[src/rtl/gpu_command_arbiter.sv]
// gpu_command_arbiter: shares the single GPU command/data port between the
// host command path and the layer-header updater, one command in flight.
// Ports:
//   gpuClk, rst            clock, asynchronous active-low reset
//   gpuBusyController      GPU controller busy (1 = busy)
//   frameRendering         blocks every new grant while high
//   host*/upd*             valid/lock/command/data in, ready out (comb)
//   gpuCommand/gpuData     registered command/data to the GPU
//   gpuCmdValid            one-cycle issue strobe
//   grantOwner             00 none, 01 host, 10 updater
//   arbBusy, cmdTimeout    not idle; sticky wait-timeout flag
module gpu_command_arbiter #(
   parameter int TIMEOUT_CYCLES = 1024,
   parameter int MAX_UPD_STREAK = 4
) (
   input  logic        gpuClk,
   input  logic        rst,
   input  logic        gpuBusyController,
   input  logic        frameRendering,
   input  logic        hostValid,
   input  logic        hostLock,
   input  logic [15:0] hostCommand,
   input  logic [15:0] hostData,
   output logic        hostReady,
   input  logic        updValid,
   input  logic        updLock,
   input  logic [15:0] updCommand,
   input  logic [15:0] updData,
   output logic        updReady,
   output logic [15:0] gpuCommand,
   output logic [15:0] gpuData,
   output logic        gpuCmdValid,
   output logic [1:0]  grantOwner,
   output logic        arbBusy,
   output logic        cmdTimeout
);

   localparam int TW = $clog2(TIMEOUT_CYCLES + 1);
   localparam int SW = $clog2(MAX_UPD_STREAK + 1);

   localparam logic [TW-1:0] TMO_LAST   = TW'(TIMEOUT_CYCLES - 1);
   localparam logic [TW-1:0] TMO_MAX    = TW'(TIMEOUT_CYCLES);
   localparam logic [SW-1:0] STREAK_MAX = SW'(MAX_UPD_STREAK);

   localparam logic [1:0] OWN_NONE = 2'b00;
   localparam logic [1:0] OWN_HOST = 2'b01;
   localparam logic [1:0] OWN_UPD  = 2'b10;

   typedef enum logic [1:0] {
      S_IDLE  = 2'd0,
      S_ISSUE = 2'd1,
      S_WAIT  = 2'd2
   } state_t;

   state_t        state_q;
   state_t        state_d;
   logic [15:0]   cmd_q;
   logic [15:0]   cmd_d;
   logic [15:0]   data_q;
   logic [15:0]   data_d;
   logic          cmd_valid_q;
   logic          cmd_valid_d;
   logic [1:0]    owner_q;
   logic [1:0]    owner_d;
   logic [SW-1:0] streak_q;
   logic [SW-1:0] streak_d;
   logic [TW-1:0] tmo_cnt_q;
   logic [TW-1:0] tmo_cnt_d;
   logic          timeout_q;
   logic          timeout_d;

   logic any_valid;
   logic host_wins;
   logic wait_first;
   logic tmo_hit;
   logic owner_lock;
   logic owner_valid;
   logic burst_ok;
   logic host_rdy;
   logic upd_rdy;

   // Request-side qualifiers.
   always_comb begin
      any_valid   = hostValid | updValid;
      // Updater wins unless it has starved a waiting host long enough.
      host_wins   = hostValid &
                    (~updValid | (streak_q == STREAK_MAX));
      // Counter holds the number of completed WAIT cycles.
      wait_first  = (tmo_cnt_q == '0);
      tmo_hit     = (tmo_cnt_q == TMO_LAST);
      owner_lock  = 1'b0;
      owner_valid = 1'b0;
      unique case (1'b1)
         (owner_q == OWN_HOST): begin
            owner_lock  = hostLock;
            owner_valid = hostValid;
         end
         (owner_q == OWN_UPD): begin
            owner_lock  = updLock;
            owner_valid = updValid;
         end
         default: begin
            owner_lock  = 1'b0;
            owner_valid = 1'b0;
         end
      endcase
      burst_ok = owner_lock & owner_valid & ~frameRendering;
   end

   // Next-state logic.
   always_comb begin
      state_d   = state_q;
      cmd_d     = cmd_q;
      data_d    = data_q;
      owner_d   = owner_q;
      streak_d  = streak_q;
      tmo_cnt_d = tmo_cnt_q;
      timeout_d = timeout_q;
      host_rdy  = 1'b0;
      upd_rdy   = 1'b0;

      unique case (state_q)
         S_IDLE: begin
            if (!frameRendering && any_valid) begin
               host_rdy = host_wins;
               upd_rdy  = ~host_wins;
            end
         end
         S_ISSUE: begin
            state_d   = S_WAIT;
            tmo_cnt_d = '0;
         end
         S_WAIT: begin
            if (tmo_cnt_q != TMO_MAX) begin
               tmo_cnt_d = tmo_cnt_q + TW'(1);
            end
            // Busy dropping beats a coincident timeout.
            if (!wait_first && !gpuBusyController) begin
               if (burst_ok) begin
                  host_rdy = (owner_q == OWN_HOST);
                  upd_rdy  = (owner_q == OWN_UPD);
               end else begin
                  state_d = S_IDLE;
                  owner_d = OWN_NONE;
               end
            end else if (tmo_hit && gpuBusyController) begin
               timeout_d = 1'b1;
               state_d   = S_IDLE;
               owner_d   = OWN_NONE;
            end
         end
         default: begin
            state_d = S_IDLE;
            owner_d = OWN_NONE;
         end
      endcase

      if (host_rdy) begin
         state_d  = S_ISSUE;
         cmd_d    = hostCommand;
         data_d   = hostData;
         owner_d  = OWN_HOST;
         streak_d = '0;
      end else if (upd_rdy) begin
         state_d = S_ISSUE;
         cmd_d   = updCommand;
         data_d  = updData;
         owner_d = OWN_UPD;
         // Only contested IDLE grants starve the host.
         if (state_q == S_IDLE && hostValid &&
             streak_q != STREAK_MAX) begin
            streak_d = streak_q + SW'(1);
         end
      end

      cmd_valid_d = (state_d == S_ISSUE);
   end

   always_ff @(posedge gpuClk or negedge rst) begin
      if (!rst) begin
         state_q     <= S_IDLE;
         cmd_q       <= '0;
         data_q      <= '0;
         cmd_valid_q <= 1'b0;
         owner_q     <= OWN_NONE;
         streak_q    <= '0;
         tmo_cnt_q   <= '0;
         timeout_q   <= 1'b0;
      end else begin
         state_q     <= state_d;
         cmd_q       <= cmd_d;
         data_q      <= data_d;
         cmd_valid_q <= cmd_valid_d;
         owner_q     <= owner_d;
         streak_q    <= streak_d;
         tmo_cnt_q   <= tmo_cnt_d;
         timeout_q   <= timeout_d;
      end
   end

   assign hostReady   = host_rdy;
   assign updReady    = upd_rdy;
   assign gpuCommand  = cmd_q;
   assign gpuData     = data_q;
   assign gpuCmdValid = cmd_valid_q;
   assign grantOwner  = owner_q;
   assign arbBusy     = (state_q != S_IDLE);
   assign cmdTimeout  = timeout_q;

endmodule

[config.mk]
export PLATFORM = asap7
export DESIGN_NAME = gpu_command_arbiter
export DESIGN_NICKNAME = d
export VERILOG_FILES = /design/src/rtl/gpu_command_arbiter.sv
export SDC_FILE = /design/constraint.sdc
export NUM_CORES = 1
export LEC_CHECK = 0
export BUFFER_PORTS_ARGS = -buffer_cell BUFx3_ASAP7_75t_R
export CAP_MARGIN = 15
export CORE_ASPECT_RATIO = 0.5
export CORE_MARGIN = 2
export CORE_UTILIZATION = 46
export CORNER = BC
export DETAILED_ROUTE_END_ITERATION = 10
export GPL_TIMING_DRIVEN = 0
export PLACE_DENSITY = 0.73
export SLEW_MARGIN = 25
export SYNTH_ARGS = -nofsm -noshare
export SYNTH_HDL_FRONTEND = slang
export SYNTH_SLANG_ARGS = --single-unit
[constraint.sdc]
# times in ps, capacitances in fF
create_clock -name gpuClk -period 260 [get_ports gpuClk]
set_input_delay 26 -clock gpuClk [delete_from_list [all_inputs] [get_ports gpuClk]]
set_output_delay 26 -clock gpuClk [all_outputs]
set_load 2 [all_outputs]
==> key figures, run 1 <==
Run status
  • Run status: completed

Finish
  • Area of the multi-input gates: 21.99 um^2
  • Final nets: 608
  • Fraction of layout instances using a drive strength above 1: 0.5382
  • Area delta synth->final: 35.63%
  • Register Area: 19.33 um^2
  • Fill count: 587
  • Final Util: 0.6610
  • Post-route insts no fill: 587
  • Diode count: 0

Setup path
  • Critical path type: reg2out
  • Reg2Reg Setup Slack: 17 ps
  • Worst reg2reg startpoint: grantOwner[0]
  • CP required: 234 ps
  • Worst Reg-to-Reg Cells: 10
  • CP startpoint kind: flip-flop
  • Worst path arrival time: 226 ps
  • Reg2reg end: gpuCommand[1]
  • CP endpoint kind: output pin
  • Crit Path Max Fanout: 10

Routing
  • Post-route ant nets: 0
  • Residual DRC: 0
  • Routed WL: 1196 um
  • Vias/cell: 6.767
  • Via count: 3972
  • First-pass DRT Iterations: 2
  • Drt wl/cell: 2.037 um
  • DRT iter0 DRCs: 97

Synth
  • Synth area leader: DFFASRHQNx1
  • Top cells by area, synth: DFFASRHQNx1, AO21x1, OA211x2, AO21x2, AND2x2
  • FF+latch count, synth: 51
  • Top FF cell, synth: DFFASRHQNx1
  • Yosys top cell area share: 0.4170
  • Commonest cells in the netlist: DFFASRHQNx1, AO21x1, INVx1, OA211x2, AND2x2
  • Netlist Area Pre-Place: 46.36 um^2
  • Synth unique cells: 33
  • Synth Warn #: 1
  • Post-synthesis cell count: 341
  • Asr flop ratio synth: 1.000
  • Average size of a mapped cell: 0.1360 um^2
  • Most numerous cell in the Yosys netlist: DFFASRHQNx1
  • Register area share after synthesis: 0.4170

STA
  • Setup TNS: 0 ps
  • Fin. Hold Viols: 0
  • Final Cycle Share: 0.9684
  • Worst setup margin: 8.225 ps
  • Worst slew margin relative to its limit: 0.5540
  • Clk_skew: 2.608 ps
  • Worst-Margin Slew: 142.7 ps
  • Final setup fails: 0
  • Tmin final: 251.8 ps
  • Pins over their slew limit: 0
  • RSZ-0062 raised after global routing: false
  • Max Fclk: 3.972 GHz

Placed design
  • DP HPWL: 890.2 um
  • GP Congestion: 0.5706
  • Placement Setup Slack: 24.16 ps
  • Dpl cells: 551
  • I/O Buffers: 110

Die
  • Core area: 95.13 um^2
  • Die width: 18.20 um
  • Die area: 202.0 um^2
  • # rows: 25
  • Die height: 11.10 um
  • Io pins: 111
  • Starting density of the core: 0.4873

Power
  • Total power: 1730 uW
  • Leakage power total: 0.03571 uW
  • Maximum vdd drop: 6868 uV
  • PwrDens: 27510 nW/um^2

CTS
  • CTS sink count: 51
  • Worst-path clk slew: 21 ps
  • CTS buffer count: 5
  • CTS tree: done
  • Root Driver: BUFx4
  • Clk buf depth: 2
  • Clock latency on the worst-skew pair: 44 ps
  • CTS HTree Levels: 2

Global routing
  • Global route overflow: 0
  • GRT Total Usage: 0.07019
  • Largest net degree at the start of global routing: 52
  • First-pass GRT wire length: 1824 um
  • Vias in the first global route: 3582

Run
  • Max cap viols: 0

Worst hold path
  • Hold Crit Class: in2async
==> metrics by stage <==
step	hold WS, ps	area (um^2)
3_3_place_gp	45.35	59.63
2_1_floorplan	9.097	48.55
5_1_grt	1.323	62.88
3_5_place_dp	45.23	59.63
6_report	0.5108	62.88
4_1_cts	2.467	61.64
==> routing by layer <==
layer / wire (um) / track usage / share of wire
M2: 443 / 0.1561 / 0.37
M3: 528 / 0.1272 / 0.44
M4: 112 / 0.02429 / 0.094
M5: 112 / 0.03701 / 0.094
M6: 0 / 0 / 0
M7: 0 / 0 / 0
==> timing repair <==
item / in CTS / in global routing
resized for setup: 3 / 3
endpoints found under the hold margin: 5 / 0
pin swaps: 4 / 5
endpoints found under the setup margin: 2 / 2
setup buffers: 13 / 15
hold buffers: 3 / 0
==> final cells by class <==
cell class,count,area share
repair buffers,140,0.1959
flip-flops and latches,51,0.3074
inverters,51,0.03849
multi-input cells,214,0.3496
clock buffers,8,0.01484
plain buffers,22,0.03501
tie cells,51,0.03547
well taps,50,0.02319
==> power by group <==
part / internal (uW) / switching, uW / total, uW
logic: 601 / 456 / 1060
registers: 438 / 52.4 / 490
clock network: 85.9 / 96.3 / 182
total: 1120 / 605 / 1730
==> how the worst max path moves through the flow <==
stage | from | end | slack [ps] | cells after the start
after floorplan | grantOwner[0] | gpuData[1] | 35 | 9
after global placement | grantOwner[0] | gpuCommand[1] | 25 | 9
after detailed placement | grantOwner[0] | gpuCommand[1] | 24 | 9
after CTS | tmo_cnt_q[2] | updReady | 0.9 | 8
after global routing | tmo_cnt_q[10] | updReady | 0.4 | 8
final | tmo_cnt_q[3] | updReady | 8 | 7
==> cells by family (layout without fill, tap and decap cells) <==
kind of cell	Yosys count	in the layout	synth area share
buffers and inverters	75	221	0.1079
XOR/XNOR	1	1	0.003459
other	1	51	0.0009434
flip-flops	51	51	0.4170
AND/OR/NAND/NOR	83	83	0.1752
AO/OA/AOI/OAI	130	130	0.2956
==> sequential cells by signal, indices dropped and copies added (netlist names) <==
register     flops
gpuCmdValid      1
streak_q         3
state_q          1
tmo_cnt_q       11
cmdTimeout       1
gpuCommand      16
grantOwner       2
gpuData         16
==> worst max-delay path: stages, from the launching register on <==
cell and delay, ps:
DFFASRHQNx1 54, AND4x1 30, AO31x2 20, AO211x2 18, OA21x2 22, INVx6 7, BUFx12f 14, BUFx6f 13
==> cell usage in the layout, fill, tap and decap left out, drive strengths merged, types with 4 or more instances in the layout <==
cell and n:
BUF 170, OA211 34, OAI21 6, OR3 7
AND3 10, NOR2 4, DFFASRHQN 51, OA21 6
OR4 4, AND2 38, NAND2 9, TIEHI 51
INV 51, AO21 76, AND4 4
(Power assumes the default switching activity.)
==> run 2: changes to the inputs <==
--- a/config.mk
+++ b/config.mk
@@ -7,13 +7,14 @@
 export LEC_CHECK = 0
 export BUFFER_PORTS_ARGS = -buffer_cell BUFx3_ASAP7_75t_R
 export CAP_MARGIN = 15
-export CORE_ASPECT_RATIO = 0.5
+export CORE_ASPECT_RATIO = 0.8
 export CORE_MARGIN = 2
 export CORE_UTILIZATION = 46
 export CORNER = BC
 export DETAILED_ROUTE_END_ITERATION = 10
 export GPL_TIMING_DRIVEN = 0
 export PLACE_DENSITY = 0.73
+export RECOVER_POWER = 25
 export SLEW_MARGIN = 25
 export SYNTH_ARGS = -nofsm -noshare
 export SYNTH_HDL_FRONTEND = slang
==> run 2 against run 1 <==
  * Maximum frequency down 1.1%
  * Cell count down 0.34%
  * First-iteration DRC count down 1.0%
  * Setup slack worse by 2.8 ps
  * Via count down 2.5%
  * Utilization down 1.8 points
  * Largest power group unchanged
  * Critical path type unchanged
  * Sequential power about the same
==> key figures, run 2 (same netlist as run 1, synthesis figures left out) <==
CTS
  • Clk buf depth: 2 (unchanged)
  • Root Driver: BUFx4
  • CTS buffer count: 5 (unchanged)
  • CTS HTree Levels: 2 (unchanged)
  • CTS tree: done
  • Worst-path clk slew: 21 ps (about the same)
  • Clock latency on the worst-skew pair: 43 ps (about the same)
  • CTS sink count: 51 (unchanged)

Routing
  • DRT iter0 DRCs: 96 (-1.0%)
  • Routed WL: 1205 um (+0.75%)
  • Routed M4 length: 162 um (+45%)
  • First-pass DRT Iterations: 4 (+2)
  • Vias/cell: 6.619 (-2.2%)
  • Drt wl/cell: 2.060 um (+1.1%)
  • Residual DRC: 0 (unchanged)
  • M2 wire length: 471 um (+6.3%)
  • M3 Routed Length: 511 um (-3.2%)
  • Via count: 3872 (-2.5%)
  • Post-route ant nets: 0 (unchanged)

Die
  • # rows: 32 (+28%)
  • Starting density of the core: 0.4824 (-0.004949)
  • Core area: 96.11 um^2 (+1.0%)
  • Io pins: 111 (unchanged)
  • Die area: 197.6 um^2 (-2.2%)
  • Die width: 15.22 um (-16%)
  • Die height: 12.98 um (+17%)

Finish
  • Most frequent cells in the layout: BUFx3, DFFASRHQNx1, TIEHIx1, AO21x1, INVx1
  • Area delta synth->final: 33.24%
  • Register Area: 19.33 um^2 (unchanged)
  • Fraction of layout instances using a drive strength above 1: 0.5240 (-0.01418)
  • Final nets: 592 (-2.6%)
  • Most common cell after layout, fill and taps aside: BUFx3
  • Diode count: 0 (unchanged)
  • Fill count: 544 (-7.3%)
  • Area of the multi-input gates: 21.99 um^2 (unchanged)

STA
  • Fin. Hold Viols: 0 (unchanged)
  • Pins over their slew limit: 0 (unchanged)
  • Max Fclk: 3.928 GHz (-1.1%)
  • Final Cycle Share: 0.9792 (+0.01086)
  • Tmin final: 254.6 ps (+2.824 ps)
  • Final setup fails: 0 (unchanged)
  • Fin Hold WS: 3.721 ps (+3.210 ps)
  • Worst slew margin relative to its limit: 0.4283 (-0.1257)
  • Clk_skew: 3.163 ps (+0.5547 ps)
  • Setup TNS: 0 ps (unchanged)
  • Worst-Margin Slew: 182.9 ps (+40.21 ps)

Setup path
  • Critical path type: reg2out
  • CP startpoint kind: flip-flop
  • Crit Path Max Fanout: 3 (-7)
  • CP endpoint kind: output pin
  • Reg2Reg Setup Slack: 12 ps (-5 ps)
  • CP required: 234 ps (about the same)
  • Worst path arrival time: 229 ps (+3 ps)

Global routing
  • M3 GRT Util: 0.1304 (+0.003235)
  • M4 Use GR: 0.03885 (+0.01456)
  • First-pass GRT wire length: 1865 um (+2.2%)
  • Grt peak-use layer: M2
  • GRT Total Usage: 0.07181 (+0.001621)
  • Vias in the first global route: 3682 (+2.8%)
  • M2 Use GR: 0.1636 (+0.007487)
  • Largest net degree at the start of global routing: 52 (unchanged)
  • Global route overflow: 0 (unchanged)

Worst hold path
  • Hold Crit Class: in2reg

Placed design
  • I/O Buffers: 110 (unchanged)
  • GP Congestion: 0.5518 (-3.3%)
  • DP HPWL: 908.1 um (+2.0%)

Run
  • Max cap viols: 0 (unchanged)

Power
  • Maximum vdd drop: 9452 uV (+38%)
  • PwrDens: 27590 nW/um^2 (+0.30%)
  • Leakage power total: 0.03391 uW (-5.0%)

Run status
  • Run status: completed
[run 2: worst max-delay path: stages, from the launching register on]
cell,delay (ps)
DFFASRHQNx1,53
INVx2,8
OR5x1,36
AND2x2,19
OR4x1,29
AND2x4,19
INVx6,6
BUFx6f,12
[run 2: metrics by stage]
step	utilization	area (um^2)	std cells	power [uW]	setup WS [ps]
5_1_grt	0.6427	61.78	585	1765	-1.227
3_3_place_gp	0.6247	60.04	565	1504	23.20
2_1_floorplan	-	48.55	391	1232	35.18
3_5_place_dp	0.6247	60.04	565	1512	23.76
6_report	0.6427	61.78	585	1705	5.400
4_1_cts	0.6412	61.63	584	1712	3.749
[run 2: cell type report]
cell class / instances / area share
repair buffers: 124 / 0.1768
plain buffers: 22 / 0.03375
well taps: 64 / 0.03021
flip-flops and latches: 51 / 0.3130
multi-input cells: 214 / 0.3559
clock buffers: 8 / 0.01511
inverters: 51 / 0.03918
tie cells: 51 / 0.03611
[run 2: repair_timing]
item / 4_1_cts / 5_1_grt
hold buffers: 2 / 0
setup buffers: 12 / 1
gates resized for setup: 3 / 3
setup endpoints to repair: 2 / 1
pin swaps: 6 / 0
cloned: 0 / 0
endpoints found under the hold margin: 1 / 0
[run 2: layer usage]
| metal | part of all wire | up-vias |
|---|---|---|
| M3 | 0.42 | 276 |
| M7 | 0 | - |
| M2 | 0.39 | 2075 |
| M6 | 0 | 0 |
| M1 | - | 1466 |
| M4 | 0.13 | 55 |
| M5 | 0.049 | 0 |
[run 2: report_power, final]
part | internal (uW) | switching [uW]
Combinational | 581 | 455
Sequential | 438 | 53.3
Clock | 85.9 | 91.8
[run 2: path summary, 6_finish.rpt]
check	start	depth (start not counted)	to
worst max-delay path	grantOwner[1]	7	hostReady
worst min-delay path	hostData[11]	3	gpuData[11]
worst max register to register	grantOwner[1]	10	gpuCommand[14]
worst min register to register	cmdTimeout	2	cmdTimeout
max in group asynchronous	rst	1	gpuCommand[7]
min in group asynchronous	rst	1	tmo_cnt_q[8]
==> run 3: changes to the inputs <==
==> constraint.sdc (replaced) <==
# times in ps, capacitances in fF
create_clock -name gpuClk -period 260 [get_ports gpuClk]
set_input_delay 26 -clock gpuClk [delete_from_list [all_inputs] [get_ports gpuClk]]
set_output_delay 26 -clock gpuClk [all_outputs]
set_load 10 [all_outputs]
==> run 3 against run 2 <==
  * Non-clock buffer count grew 4
  * Critical endpoint unchanged
  * Via count grew 0.57%
  * Largest power group unchanged
  * Design area grew 1.1%
  * Wire length grew 0.17%
  * Power grew 20%
  * Largest cell class unchanged
  * Cell count grew 0.68%
==> key figures, run 3 (same netlist as run 1, synthesis figures left out) <==
Global routing
  • GRT Total Usage: 0.07199 (+0.0001765)
  • Vias in the first global route: 3686 (+0.11%)
  • First-pass GRT wire length: 1866 um (about the same)
  • Global route overflow: 0 (unchanged)
  • Largest net degree at the start of global routing: 52 (unchanged)

Die
  • Io pins: 111 (unchanged)
  • Core area: 96.11 um^2 (unchanged)
  • Die area: 197.6 um^2 (unchanged)
  • Die width: 15.22 um (unchanged)
  • Starting density of the core: 0.4824 (unchanged)
  • Die height: 12.98 um (unchanged)
  • # rows: 32 (unchanged)

Routing
  • First-pass DRT Iterations: 2 (-2)
  • Residual DRC: 0 (unchanged)
  • Vias/cell: 6.611 (-0.11%)
  • Routed M4 length: 154 um (-4.9%)
  • DRT iter0 DRCs: 101 (+5.2%)
  • Drt wl/cell: 2.049 um (-0.51%)
  • Post-route ant nets: 0 (unchanged)
  • Via count: 3894 (+0.57%)
  • Routed WL: 1207 um (+0.17%)
  • M3 Routed Length: 506 um (-0.98%)
  • M2 wire length: 478 um (+1.5%)

CTS
  • Clock latency on the worst-skew pair: 43 ps (about the same)
  • Worst-path clk slew: 20 ps (about the same)
  • CTS tree: done
  • CTS sink count: 51 (unchanged)
  • CTS HTree Levels: 2 (unchanged)
  • CTS buffer count: 5 (unchanged)
  • Clk buf depth: 2 (unchanged)
  • Root Driver: BUFx4

Setup path
  • CP required: 234 ps (about the same)
  • CP endpoint kind: output pin
  • Critical path type: reg2out
  • Crit Path Max Fanout: 2 (-1)
  • Worst stage delay on the critical path: 49 ps (-4 ps)
  • Critical path cell sequence: BUFx3, OR5x1, AND2x2, OR4x1, AND2x4, INVx8, BUFx12f
  • Worst path arrival time: 230 ps (about the same)
  • CP startpoint kind: flip-flop
  • Max stage delay cell, worst path: DFFASRHQNx1

STA
  • Max Fclk: 3.906 GHz (-0.55%)
  • Fin Hold WS: 4.013 ps (+0.2919 ps)
  • Pins over their slew limit: 0 (unchanged)
  • Fin. Hold Viols: 0 (unchanged)
  • Worst setup margin: 3.993 ps (-1.407 ps)
  • Final Cycle Share: 0.9846 (+0.005412)
  • Tmin final: 256.0 ps (+1.407 ps)
  • Worst-Margin Slew: 180.5 ps (-2.480 ps)
  • RSZ-0062 raised after global routing: true
  • Final setup fails: 0 (unchanged)
  • Clk_skew: 2.828 ps (-0.3350 ps)
  • Worst slew margin relative to its limit: 0.4360 (+0.007749)

Power
  • Leakage power total: 0.03462 uW (+2.1%)
  • PwrDens: 32740 nW/um^2 (+19%)
  • Maximum vdd drop: 12300 uV (+30%)

Placed design
  • DP HPWL: 908.1 um (unchanged)
  • GP Congestion: 0.5518 (unchanged)
  • I/O Buffers: 110 (unchanged)
  • Placement Setup Slack: 15.86 ps (-7.892 ps)

Worst hold path
  • Hold Crit Class: in2reg

Finish
  • Diode count: 0 (unchanged)
  • Most frequent cells in the layout: BUFx3, DFFASRHQNx1, TIEHIx1, AO21x1, INVx1
  • Area delta synth->final: 34.75%
  • Final nets: 596 (+0.68%)
  • Most common cell after layout, fill and taps aside: BUFx3
  • Final Util: 0.6500 (+0.007281)
  • Fraction of layout instances using a drive strength above 1: 0.5276 (+0.003627)

Run
  • Max cap viols: 0 (unchanged)

Run status
  • Run status: completed
==> run 3: timing repair <==
action	CTS	global route
endpoints found under the hold margin	1	0
pin swaps	6	2
setup buffers	11	5
setup endpoints to repair	2	29
gates resized for setup	8	3
hold buffers	2	0
==> run 3: layer usage <==
metal	track usage	vias up
M4	0.03664	58
M6	0	0
M7	0	-
M1	-	1474
M5	0.02053	2
M3	0.1311	247
M2	0.1658	2113
==> run 3: area by class of cell <==
class	instances	area (um^2)
tap	64	1.866
multi-input combinational	214	21.99
inverter	51	2.479
fill	538	33.64
clock buffer	8	0.9331
tie	51	2.231
timing repair buffer	128	11.56
sequential	51	19.33
buffer	22	2.085
==> run 3: worst max-delay path, delay by kind of cell, from the launching register on <==
family | cells | cell delay (ps)
buf+inv | 3 | 39
flops | 1 | 49
simple gates | 4 | 95
==> run 3: through the flow <==
stage                     total power, uW  TNS, ps  instance area (um^2)  instances
after global placement               1832        0                 60.04        565
after floorplan                      1555        0                 48.55        391
after global routing                 2105   -1.755                 62.48        589
after CTS                            2044   -2.947                 62.01        584
final                                2045        0                 62.48        589
after detailed placement             1840        0                 60.04        565
==> run 3: power by group <==
group	switching, uW	leakage, uW	internal (uW)
sequential	51.8	0.00563	438
clock	91.5	0.000728	85.9
combinational	780	0.0283	598
==> run 3: path summary, 6_finish.rpt <==
check,startpoint,endpoint,slack [ps],cells after the start
min in group asynchronous,rst,gpuData[12],8,1
min,hostData[11],gpuData[11],4,3
max in group asynchronous,rst,gpuCommand[7],210,1
min reg2reg,cmdTimeout,cmdTimeout,47,2
max reg2reg,grantOwner[1],gpuData[2],9,10
max,grantOwner[1],hostReady,4,7
